[src/rtl/sc_et_counter.sv]
// sc_et_counter
// Stochastic-to-binary converter with early termination. Counts the ones of a
// unipolar bitstream over a 2^k-bit window (k = min(et_log2, WIDTH)) and stops
// early once a threshold decision can no longer change.
//
// Ports:
//   clk, rst_n      clock, asynchronous active-low reset
//   start           begin a conversion (sampled only in IDLE)
//   abort           cancel the run in progress, no done pulse
//   et_log2         window length exponent k (clamped to WIDTH)
//   thresh_en       enable threshold early termination
//   thresh          threshold in value units
//   bit_in          stream bit
//   bit_valid       bit_in is consumed this cycle (RUN only)
//   busy            high while in RUN
//   done            one-cycle pulse, results valid from this cycle
//   result          scaled ones count, saturated to 2^WIDTH-1
//   decision        estimate >= thresh (0 when thresh_en was 0)
//   cycles_used     bits consumed by the last completed run
module sc_et_counter #(
    parameter int WIDTH = 8,
    parameter int KW    = $clog2(WIDTH + 1)
) (
    input  logic             clk,
    input  logic             rst_n,
    input  logic             start,
    input  logic             abort,
    input  logic [KW-1:0]    et_log2,
    input  logic             thresh_en,
    input  logic [WIDTH-1:0] thresh,
    input  logic             bit_in,
    input  logic             bit_valid,
    output logic             busy,
    output logic             done,
    output logic [WIDTH-1:0] result,
    output logic             decision,
    output logic [WIDTH:0]   cycles_used
);

    typedef enum logic [1:0] {
        IDLE = 2'd0,
        RUN  = 2'd1,
        DONE = 2'd2
    } state_t;

    state_t state, state_nx;

    // Per-run configuration and counters
    logic [KW-1:0]  k_q;
    logic           te_q;
    logic [WIDTH:0] tc_q;
    logic [WIDTH:0] cnt_q;
    logic [WIDTH:0] cyc_q;

    // Start-time configuration: clamp k and convert the threshold into ones
    // count units, rounding up so cnt >= tc matches cnt*2^s >= thresh.
    logic [KW-1:0]  k_in;
    logic [KW-1:0]  shift_in;
    logic [WIDTH:0] round_up;
    logic [WIDTH:0] tc_in;

    assign k_in     = (et_log2 > KW'(WIDTH)) ? KW'(WIDTH) : et_log2;
    assign shift_in = KW'(WIDTH) - k_in;
    assign round_up = ((WIDTH + 1)'(1) << shift_in) - (WIDTH + 1)'(1);
    assign tc_in    = ({1'b0, thresh} + round_up) >> shift_in;

    // Termination evaluated on the counters as they will be after this bit.
    // cnt_nx + left never exceeds the window, so WIDTH+1 bits suffice.
    logic [WIDTH:0] cyc_nx;
    logic [WIDTH:0] cnt_nx;
    logic [WIDTH:0] window;
    logic [WIDTH:0] left;
    logic [WIDTH:0] scaled;
    logic [KW-1:0]  shift_q;
    logic           stop_len;
    logic           stop_hi;
    logic           stop_lo;
    logic           stop;

    assign cyc_nx   = cyc_q + (WIDTH + 1)'(1);
    assign cnt_nx   = cnt_q + {{WIDTH{1'b0}}, bit_in};
    assign window   = (WIDTH + 1)'(1) << k_q;
    assign left     = window - cyc_nx;
    assign stop_len = (cyc_nx == window);
    assign stop_hi  = te_q && (cnt_nx >= tc_q);
    assign stop_lo  = te_q && ((cnt_nx + left) < tc_q);
    assign stop     = bit_valid && (stop_len || stop_hi || stop_lo);
    assign shift_q  = KW'(WIDTH) - k_q;
    // cnt <= 2^k, so the shifted value fits in WIDTH+1 bits; only the
    // all-ones window reaches bit WIDTH and needs saturating.
    assign scaled   = cnt_nx << shift_q;

    // State register
    // NOTE: sequential state is written with non-blocking assignments so every
    // flop samples the pre-edge values regardless of process ordering.
    always_ff @(posedge clk or negedge rst_n) begin
        if (!rst_n) begin
            state <= IDLE;
        end else begin
            state <= state_nx;
        end
    end

    // Next-state logic; abort wins over a same-cycle termination
    always_comb begin
        // NOTE: default first so every path assigns state_nx and no latch forms.
        state_nx = state;
        case (state)
            IDLE: if (start) state_nx = RUN;
            RUN: begin
                if (abort) begin
                    state_nx = IDLE;
                end else if (stop) begin
                    state_nx = DONE;
                end
            end
            DONE:    state_nx = IDLE;
            default: state_nx = IDLE;
        endcase
    end

    // Configuration, counters and result registers
    always_ff @(posedge clk or negedge rst_n) begin
        if (!rst_n) begin
            k_q         <= '0;
            te_q        <= 1'b0;
            tc_q        <= '0;
            cnt_q       <= '0;
            cyc_q       <= '0;
            result      <= '0;
            decision    <= 1'b0;
            cycles_used <= '0;
        end else begin
            if (state == IDLE && start) begin
                k_q   <= k_in;
                te_q  <= thresh_en;
                tc_q  <= tc_in;
                cnt_q <= '0;
                cyc_q <= '0;
            end
            if (state == RUN && !abort && bit_valid) begin
                cnt_q <= cnt_nx;
                cyc_q <= cyc_nx;
                if (stop) begin
                    result      <= scaled[WIDTH] ? {WIDTH{1'b1}} : scaled[WIDTH-1:0];
                    // Covers (b), (c) and a length stop alike
                    decision    <= stop_hi;
                    cycles_used <= cyc_nx;
                end
            end
        end
    end

    // Decoded directly from the state register
    assign busy = (state == RUN);
    assign done = (state == DONE);

endmodule

[config.mk]
export PLATFORM = ihp-sg13g2
export DESIGN_NAME = sc_et_counter
export DESIGN_NICKNAME = d
export VERILOG_FILES = /design/src/rtl/sc_et_counter.sv
export SDC_FILE = /design/constraint.sdc
export NUM_CORES = 1
export LEC_CHECK = 0
export ABC_CLOCK_PERIOD_IN_PS = 3800
export BUFFER_PORTS_ARGS = -buffer_cell sg13g2_buf_2
export CORE_MARGIN = 24
export CORE_UTILIZATION = 55
export CTS_CLUSTER_DIAMETER = 50
export DETAILED_ROUTE_END_ITERATION = 10
export PLACE_DENSITY_LB_ADDON = 0.05
export SYNTH_ARGS = -nofsm -noshare
export SYNTH_HDL_FRONTEND = slang
export SYNTH_SLANG_ARGS = --single-unit
[constraint.sdc]
create_clock -name clk -period 3.8 [get_ports clk]
set_clock_uncertainty 0.05 [all_clocks]
set_input_delay 0.76 -clock clk [delete_from_list [all_inputs] [get_ports clk]]
set_output_delay 0.76 -clock clk [all_outputs]
set_load 0.01 [all_outputs]
[ihp-sg13g2_excerpts/config.mk]
# Excerpt of ihp-sg13g2/config.mk
# A value set with ?= is a default, which the design's own settings replace.
export DONT_USE_CELLS += \
sg13g2_lgcp_1 \
sg13g2_sighold \
sg13g2_slgcp_1 \
sg13g2_dfrbp_2
export IO_PLACER_V ?= Metal2
export IO_PLACER_H ?= Metal3
export CORE_MARGIN ?= 17.5
export PLACE_DENSITY ?= 0.65
export MIN_ROUTING_LAYER    ?= Metal2
export MAX_ROUTING_LAYER    ?= Metal5
[ihp-sg13g2_excerpts/tech.lef]
# Excerpt of ihp-sg13g2/lef/sg13g2_tech.lef
LAYER Metal1
  TYPE ROUTING ;
  DIRECTION HORIZONTAL ;
  PITCH 0.42 ;
  WIDTH 0.16 ;
END Metal1
LAYER Metal2
  TYPE ROUTING ;
  DIRECTION VERTICAL ;
  PITCH 0.48 ;
  WIDTH 0.20 ;
END Metal2
LAYER Metal3
  TYPE ROUTING ;
  DIRECTION HORIZONTAL ;
  PITCH 0.42 ;
  WIDTH 0.20 ;
END Metal3
LAYER Metal4
  TYPE ROUTING ;
  DIRECTION VERTICAL ;
  PITCH 0.48 ;
  WIDTH 0.20 ;
END Metal4
LAYER Metal5
  TYPE ROUTING ;
  DIRECTION HORIZONTAL ;
  PITCH 0.42 ;
  WIDTH 0.20 ;
END Metal5
# Excerpt of ihp-sg13g2/lef/sg13g2_stdcell.lef
SITE CoreSite
  CLASS CORE ;
  SIZE 0.48 BY 3.78 ;
END CoreSite
[ihp-sg13g2_excerpts/setRC.tcl]
# Excerpt of ihp-sg13g2/setRC.tcl
# Resistance in kohm and capacitance in pF, per um of wire. Final timing uses extracted values instead.
set_layer_rc -layer Metal2 -resistance 2.53519E-03 -capacitance 1.69121E-04
set_layer_rc -layer Metal3 -resistance 1.54329E-03 -capacitance 1.82832E-04
set_layer_rc -layer Metal4 -resistance 6.31424E-04 -capacitance 1.66454E-04
set_layer_rc -layer Metal5 -resistance 6.84051E-04 -capacitance 8.57431E-05
set_wire_rc -signal -resistance 2.07259E-03 -capacitance 1.73072E-04
set_wire_rc -clock -resistance 2.48603E-03 -capacitance 1.44812E-04
[ihp-sg13g2_excerpts/cells.lib]
/* Parts of the Liberty data used for synthesis and timing (excerpt, values as in the source). It
   holds, for a selection of cell families, the type with the most instances after synthesis. It
   also covers part of the worst setup path after layout. Some of that path's arcs have their delay
   table, with only the index points near the path's slews and loads. Where several tables fit an
   arc's edges, the slowest sets its delay; tables that set no delay on this path are left out. The
   other tables are samples, cut to their first index points. Other cells, attributes and tables are
   omitted. */
/* ihp-sg13g2/lib/sg13g2_stdcell_typ_1p20V_25C.lib */
library (sg13g2_stdcell_typ_1p20V_25C) {
  delay_model : table_lookup;
  capacitive_load_unit (1,pf);
  leakage_power_unit : "1pW";
  time_unit : "1ns";
  voltage_unit : "1V";
  nom_temperature : 25;
  nom_voltage : 1.2;
  operating_conditions (sg13g2_stdcell_typ_1p20V_25C) {
    process : 1;
    temperature : 25;
    voltage : 1.2;
  }
  power_lut_template (POWER_7x7ds1) {
    variable_1 : input_transition_time;
    variable_2 : total_output_net_capacitance;
  }
  lu_table_template (TIMING_DELAY_7x7ds1) {
    variable_1 : input_net_transition;
    variable_2 : total_output_net_capacitance;
  }
  power_lut_template (passive_POWER_7x1ds1) {
    variable_1 : input_transition_time;
  }
  cell (sg13g2_a21o_1) {
    area : 12.7008;
    pin (X) {
      direction : "output";
      function : "((A1*A2)+B1)";
      timing () {
        related_pin : "A2";
        timing_sense : positive_unate;
        timing_type : combinational;
        when : "!B1";
        cell_fall (TIMING_DELAY_7x7ds1) {
          index_1 ("0.0966, 0.174");
          index_2 ("0.001, 0.0234");
          values ( \
            "0.131804, 0.196942", \
            "0.153553, 0.220067" \
          );
        }
      }
    }
    pin (A1) {
      direction : "input";
      capacitance : 0.00271758;
      rise_capacitance : 0.00270998;
      fall_capacitance : 0.00272519;
    }
    pin (A2) {
      direction : "input";
      capacitance : 0.00280734;
      rise_capacitance : 0.00285139;
      fall_capacitance : 0.00276328;
    }
    pin (B1) {
      direction : "input";
      capacitance : 0.00263163;
      rise_capacitance : 0.00269596;
      fall_capacitance : 0.00256731;
    }
  }
  cell (sg13g2_a21oi_1) {
    area : 9.072;
    cell_leakage_power : 114.477;
    pin (Y) {
      direction : "output";
      function : "!((A1*A2)+B1)";
    }
    pin (A1) {
      direction : "input";
      capacitance : 0.00301392;
      rise_capacitance : 0.00298592;
      fall_capacitance : 0.00304192;
    }
    pin (A2) {
      direction : "input";
      capacitance : 0.00304949;
      rise_capacitance : 0.00309582;
      fall_capacitance : 0.00300316;
    }
    pin (B1) {
      direction : "input";
      capacitance : 0.00287829;
      rise_capacitance : 0.0029488;
      fall_capacitance : 0.00280779;
    }
  }
  cell (sg13g2_and4_1) {
    area : 14.5152;
    pin (X) {
      direction : "output";
      function : "(A*B*C*D)";
      timing () {
        related_pin : "A";
        timing_sense : positive_unate;
        timing_type : combinational;
        cell_rise (TIMING_DELAY_7x7ds1) {
          index_1 ("0.0186, 0.0966");
          index_2 ("0.0234, 0.039, 0.0648");
          values ( \
            "0.19665, 0.242218, 0.314731", \
            "0.227413, 0.2729, 0.345443" \
          );
        }
      }
    }
    pin (A) {
      direction : "input";
      capacitance : 0.00236977;
      rise_capacitance : 0.0023564;
      fall_capacitance : 0.00238314;
    }
    pin (B) {
      direction : "input";
      capacitance : 0.00249579;
      rise_capacitance : 0.00253026;
      fall_capacitance : 0.00246131;
    }
    pin (C) {
      direction : "input";
      capacitance : 0.00249119;
      rise_capacitance : 0.00253497;
      fall_capacitance : 0.00244741;
    }
    pin (D) {
      direction : "input";
      capacitance : 0.00249915;
      rise_capacitance : 0.00255237;
      fall_capacitance : 0.00244592;
    }
  }
  cell (sg13g2_buf_2) {
    area : 9.072;
    pin (X) {
      direction : "output";
      function : "A";
      timing () {
        related_pin : "A";
        timing_sense : positive_unate;
        timing_type : combinational;
        cell_rise (TIMING_DELAY_7x7ds1) {
          index_1 ("0.0186, 0.0966, 0.174");
          index_2 ("0.001, 0.0468");
          values ( \
            "0.0560683, 0.126202", \
            "0.0935084, 0.164723", \
            "0.117733, 0.190429" \
          );
        }
      }
    }
    pin (A) {
      direction : "input";
      capacitance : 0.00261926;
      rise_capacitance : 0.002663;
      fall_capacitance : 0.00257552;
    }
  }
  cell (sg13g2_dfrbpq_1) {
    area : 48.9888;
    cell_leakage_power : 510.516;
    pin (Q) {
      direction : "output";
      function : "IQ";
    }
    pin (CLK) {
      direction : "input";
      capacitance : 0.00276968;
      rise_capacitance : 0.00296935;
      fall_capacitance : 0.00253673;
      internal_power () {
        rise_power (passive_POWER_7x1ds1) {
          index_1 ("0.0186, 0.0966, 0.174");
          values ( \
            "0.0110468, 0.0106605, 0.0106869" \
          );
        }
      }
    }
    pin (D) {
      direction : "input";
      capacitance : 0.00141962;
      rise_capacitance : 0.00140953;
      fall_capacitance : 0.00142972;
    }
    pin (RESET_B) {
      direction : "input";
      capacitance : 0.00508666;
      rise_capacitance : 0.00509659;
      fall_capacitance : 0.00507838;
    }
    ff (IQ,IQN) {
      clear : "RESET_B'";
      clocked_on : "CLK";
      next_state : "D";
    }
  }
  cell (sg13g2_nand2_1) {
    area : 7.2576;
    cell_leakage_power : 81.2456;
    pin (Y) {
      direction : "output";
      function : "!(A*B)";
    }
    pin (A) {
      direction : "input";
      capacitance : 0.00288593;
      rise_capacitance : 0.00292764;
      fall_capacitance : 0.00284422;
    }
    pin (B) {
      direction : "input";
      capacitance : 0.00297812;
      rise_capacitance : 0.00309603;
      fall_capacitance : 0.0028602;
    }
  }
  cell (sg13g2_nand3_1) {
    area : 9.072;
    pin (Y) {
      direction : "output";
      function : "!(A*B*C)";
      timing () {
        related_pin : "A";
        timing_sense : negative_unate;
        timing_type : combinational;
        cell_fall (TIMING_DELAY_7x7ds1) {
          index_1 ("0.174, 0.3294, 0.6408");
          index_2 ("0.001, 0.0234");
          values ( \
            "0.0856332, 0.252329", \
            "0.108146, 0.311207", \
            "0.140848, 0.401689" \
          );
        }
      }
    }
    pin (A) {
      direction : "input";
      capacitance : 0.00287977;
      rise_capacitance : 0.00291574;
      fall_capacitance : 0.0028438;
    }
    pin (B) {
      direction : "input";
      capacitance : 0.00300949;
      rise_capacitance : 0.00311491;
      fall_capacitance : 0.00290407;
    }
    pin (C) {
      direction : "input";
      capacitance : 0.00297917;
      rise_capacitance : 0.00310025;
      fall_capacitance : 0.00285809;
    }
  }
  cell (sg13g2_nor2_1) {
    area : 7.2576;
    cell_leakage_power : 82.9235;
    pin (Y) {
      direction : "output";
      function : "!(A+B)";
    }
    pin (A) {
      direction : "input";
      capacitance : 0.00304068;
      rise_capacitance : 0.00301218;
      fall_capacitance : 0.00306918;
    }
    pin (B) {
      direction : "input";
      capacitance : 0.00291906;
      rise_capacitance : 0.00299277;
      fall_capacitance : 0.00284534;
    }
  }
  cell (sg13g2_nor3_2) {
    area : 16.3296;
    pin (Y) {
      direction : "output";
      function : "!(A+B+C)";
      timing () {
        related_pin : "C";
        timing_sense : negative_unate;
        timing_type : combinational;
        cell_fall (TIMING_DELAY_7x7ds1) {
          index_1 ("0.0966, 0.174");
          index_2 ("0.001, 0.0468");
          values ( \
            "0.0433905, 0.121461", \
            "0.0543906, 0.156197" \
          );
        }
      }
    }
    pin (A) {
      direction : "input";
      capacitance : 0.00575969;
      rise_capacitance : 0.00569391;
      fall_capacitance : 0.00582547;
    }
    pin (B) {
      direction : "input";
      capacitance : 0.0057518;
      rise_capacitance : 0.00575015;
      fall_capacitance : 0.00575344;
    }
    pin (C) {
      direction : "input";
      capacitance : 0.00557185;
      rise_capacitance : 0.00574315;
      fall_capacitance : 0.00540054;
    }
  }
  cell (sg13g2_o21ai_1) {
    area : 9.072;
    cell_leakage_power : 126.64;
    pin (Y) {
      direction : "output";
      function : "!((A1+A2)*B1)";
      internal_power () {
        related_pin : "B1";
        rise_power (POWER_7x7ds1) {
          index_1 ("0.0186, 0.0966, 0.174");
          index_2 ("0.001, 0.0234");
          values ( \
            "0.00172614, 0.00224959", \
            "0.00156982, 0.00200902", \
            "0.00172095, 0.00186158" \
          );
        }
      }
    }
    pin (A1) {
      direction : "input";
      capacitance : 0.00337155;
      rise_capacitance : 0.00346418;
      fall_capacitance : 0.00327892;
    }
    pin (A2) {
      direction : "input";
      capacitance : 0.0033406;
      rise_capacitance : 0.00352754;
      fall_capacitance : 0.00315366;
    }
    pin (B1) {
      direction : "input";
      capacitance : 0.00320963;
      rise_capacitance : 0.00329962;
      fall_capacitance : 0.00311964;
    }
  }
}
-- Cells and area after synthesis, for the excerpt's cell types
- instances and area (library cell ; count ; total area (um2)):
    o21ai_1 ; 112 ; 1016.1
    nand2_1 ; 71 ; 515.3
    nor2_1 ; 60 ; 435.5
    a21oi_1 ; 58 ; 526.2
    dfrbpq_1 ; 51 ; 2498.4
    nand3_1 ; 29 ; 263.1
    a21o_1 ; 25 ; 317.5
    buf_2 ; 17 ; 154.2
    nor3_2 ; 4 ; 65.3
    and4_1 ; 2 ; 29.0
    other types (29) ; 394 ; 4416.9
    all cells ; 823 ; 10237.5

-- Worst setup path after layout, arc by arc
Loads are pin plus wire capacitance. Wire resistance can move a delay away from a plain table lookup.
- kind: input port to flip-flop
- arrival at the input port: 0.7600 ns
- arcs (library cell ; timing arc ; edges ; wire delay to the input (ns) ; slew at the input (ns) ; fanout ; output load (pF) ; cell delay (ns) ; arrival at the output (ns)):
    buf_2 ; A -> X ; rise -> rise ; 0.0000 ; 0.0001 ; 8 ; 0.0384 ; 0.1040 ; 0.8640
    and4_1 ; A -> X ; rise -> rise ; 0.0004 ; 0.0865 ; 6 ; 0.0386 ; 0.2673 ; 1.1317
    nand3_1 ; B -> Y ; rise -> fall ; 0.0011 ; 0.1714 ; 4 ; 0.0216 ; 0.2405 ; 1.3733
    xor2_1 ; B -> X ; fall -> rise ; 0.0001 ; 0.2084 ; 4 ; 0.0275 ; 0.2774 ; 1.6508
    nand3_1 ; A -> Y ; rise -> fall ; 0.0005 ; 0.2492 ; 2 ; 0.0073 ; 0.1485 ; 1.7998
    a21oi_1 ; A2 -> Y ; fall -> rise ; 0.0000 ; 0.1201 ; 6 ; 0.0287 ; 0.2586 ; 2.0584
    nor4_1 ; A -> Y ; rise -> fall ; 0.0004 ; 0.2571 ; 1 ; 0.0067 ; 0.1264 ; 2.1852
    a221oi_1 ; B1 -> Y ; fall -> rise ; 0.0001 ; 0.0841 ; 1 ; 0.0052 ; 0.1557 ; 2.3410
    nand4_1 ; A -> Y ; rise -> fall ; 0.0000 ; 0.1351 ; 2 ; 0.0111 ; 0.1796 ; 2.5206
    nand2_1 ; B -> Y ; fall -> rise ; 0.0002 ; 0.1629 ; 2 ; 0.0139 ; 0.1211 ; 2.6419
    nand4_1 ; D -> Y ; rise -> fall ; 0.0002 ; 0.0931 ; 2 ; 0.0084 ; 0.1678 ; 2.8099
    a22oi_1 ; B1 -> Y ; fall -> rise ; 0.0001 ; 0.1317 ; 2 ; 0.0111 ; 0.1616 ; 2.9716
    nor3_2 ; C -> Y ; rise -> fall ; 0.0001 ; 0.1383 ; 3 ; 0.0148 ; 0.0767 ; 3.0484
    or2_1 ; A -> X ; fall -> fall ; 0.0001 ; 0.0514 ; 2 ; 0.0478 ; 0.2256 ; 3.2741
    buf_1 ; A -> X ; fall -> fall ; 0.0002 ; 0.1571 ; 8 ; 0.0500 ; 0.2171 ; 3.4913
    a21o_1 ; A2 -> X ; fall -> fall ; 0.0003 ; 0.1599 ; 1 ; 0.0046 ; 0.1602 ; 3.6519
- arrival time: 3.6519 ns
- required time: 3.8780 ns
- setup slack: 0.2260 ns

==> impl_results.md <==
* RSZ-0062 raised after global routing: no
* Worst-case clock buffer depth at 2
* Global placer's final weighted congestion at 0.5080
* Clk Latency, worst-skew pair at 0.25 ns
* DR WL/cell at 27.04 um
* Final WS setup at 0.2261 ns
* Pins over their fanout limit at 0
* Max Slew Vio Count at 0
* Crit path from: bit_in
* Remaining DRCs at 0
* Syn Nets at 842
* CTS root buf: buf_4
* Final instance area at 10460 um2
* Final setup viols at 0
* Area delta synth->final at 2.197%
* Least-Margin Pin Slew at 0.3711 ns
* Total CTS buffers at 9
* Worst IR Drop VDD at 0.003569 V
* DR iter-0 viols at 410
* Clock slew at reported path FFs at 0.06 ns
* Ant diodes at 0
* Hold-fix buffer count after cts at 0
* Mean Syn Cell Area at 12.44 um2
* Initial Util at 56.77%
* Post_cts resized at 0
* Status: completed
* RR Startpoint: cyc_q[2]$_DFFE_PN0P_
* Metal2 WL at 11.34 mm
* PortBufs at 38
* Post-Synthesis Cells at 823
* Syn Std Cell Area at 10240 um2
* Share of cells above drive strength 1 at 7.541%
* Leak at 0.5098 uW
* Startpoint Class: primary input
* Vias at 6018
* Post-DP Area at 10300 um2
* Setup_tns at 0 ns
* Number of synthesized register bits at 51
* Min Tclk post-route at 3.574 ns
* Ys flop type: dfrbpq_1
* Initial antenna violation count at 0
* Die Y-Extent at 184.4 um
* Vias per cell at 6.981
* Max-cap viol count at 0
* Pwr Density at 261.6 nW/um2
* DR pass1 iterations at 5
* Commonest non-fill, non-tap cell in the layout: o21ai_1
* GR Overflow Total at 0
* Row count at 35
* Tcrit/Tclk final at 94.05%
* HP Class: flop to flop
* # fillers at 1067
* Final wirelength at 23.31 mm
* Achievable clock frequency at 0.2798 GHz
* Worst Setup End Kind: flop
* Largest net degree at the start of global routing at 9
* Crit-path max FO at 8
* Tot GR Track Use at 9.294%
* Total Nets Final at 878
* Worst setup path class: primary input to flop
* Yosys Warn Count at 1
* Beginning of the worst hold path: result[2]$_DFFE_PN0P_
* CP Data Arrival Time at 3.65 ns
* Pre-CTS WS at 0.02855 ns
* Core ar. at 18040 um2
* Routed wl Metal4 at 1.455 mm
* Cell variety after synth at 39
* Well Taps at 0
* Most frequent cells in the layout: o21ai_1 (112), nand2_1 (71), nor2_1 (60), buf_1 (60), a21oi_1 (58)
* Post-CTS Setup Repair Bufs at 0
* DIE AREA at 34020 um2
* I/O pins at 39
* Post-DP HPWL at 18.77 mm
* Vias in the first global route at 5861
* CTS Sinks at 51
* Fin. Hold Viols at 0
* H-tree levels at 3
* Sequential fraction of the synthesis area at 24.40%
* DR WL Metal3 at 10.51 mm
* Antenna-violating nets left at 0
* DIE WIDTH at 184.4 um
* Rel. slew slack at 85.20%
* First-pass GRT wire length at 37.24 mm
* CTS tree: done
* CP Data Required Time at 3.88 ns
-- flip-flops by register name (all words and copies together), names as in the netlist --
register and cells:
cyc_q 9, cnt_q 9, state 2, te_q 1, result 8, tc_q 8
decision 1, cycles_used 9, k_q 4
-- cell usage after synthesis, drive strengths merged (22+ instances only) --
cell type | count | share of area [%]
o21ai | 112 | 9.9
buf | 74 | 7.2
nand2 | 74 | 5.4
nor2 | 62 | 4.5
a21oi | 59 | 5.3
dfrbpq | 51 | 24
xnor2 | 50 | 7.1
inv | 45 | 2.7
nor3 | 40 | 3.8
a22oi | 31 | 3.3
nand3 | 29 | 2.6
a21o | 25 | 3.1
nand2b | 25 | 2.2
mux2 | 22 | 3.9
-- final timing paths --
| path | end | slack, ns | cells after the start |
|---|---|---|---|
| max in group asynchronous | cnt_q[1]$_DFFE_PN0P_ | 2.43 | 3 |
| hold reg to reg | result[2]$_DFFE_PN0P_ | 0.26 | 2 |
| setup reg to reg | decision$_DFFE_PN0P_ | 0.34 | 14 |
| setup / recovery | decision$_DFFE_PN0P_ | 0.23 | 16 |
| min in group asynchronous | result[7]$_DFFE_PN0P_ | 0.76 | 1 |
| hold / removal | result[2]$_DFFE_PN0P_ | 0.26 | 2 |
-- kinds of logic (layout without fill, tap and decap cells) --
group	after synthesis	count (layout)	synth area share [%]
compound gates	247	247	24.43
xor+xnor	67	67	9.500
buf+inv	119	158	9.854
flops	51	51	24.40
mux	24	24	4.643
simple gates	315	315	27.17
-- area by class of cell --
type                            instances  area, um2  share of cell area (%)
Sequential cell                        51       2498                   23.88
Multi-Input combinational cell        653       6739                   64.40
Timing Repair Buffer                   99      794.7                   7.595
Clock inverter                          5      27.22                  0.2601
Clock buffer                            9      130.6                   1.248
Inverter                               45      274.0                   2.618
-- through the flow --
step | power [uW] | cells | hold slack [ns] | utilization (%)
floorplan | 2152 | 823 | 0.2270 | -
global placement | 2456 | 848 | 0.2379 | 57.10
detailed placement | 2486 | 848 | 0.2400 | 57.10
CTS | 2723 | 862 | 0.2594 | 57.98
global route | 2931 | 862 | 0.2787 | 58.02
finish | 2737 | 862 | 0.2556 | 58.02
-- power by group --
group	internal [uW]	total, uW	switching (uW)
clock	91.8	231	139
sequential	899	993	93.8
combinational	597	1510	916
total	1590	2740	1150
-- worst max-delay path, stage by stage --
cell and delay [ns]:
buf_2 0.10, and4_1 0.27, nand3_1 0.24, xor2_1 0.28
nand3_1 0.15, a21oi_1 0.26, nor4_1 0.13, a221oi_1 0.16
nand4_1 0.18, nand2_1 0.12, nand4_1 0.17, a22oi_1 0.16
nor3_2 0.08, or2_1 0.23, buf_1 0.22, a21o_1 0.16
-- layer usage --
metal | share of wire, % | track usage, % | vias to the layer above
Metal2 | 49 | 22.99 | 2798
Metal5 | 0 | 0 | -
Metal3 | 45 | 14.55 | 241
Metal4 | 6.2 | 0.6359 | 0
Metal1 | - | - | 2979
(Power assumes the default switching activity.)
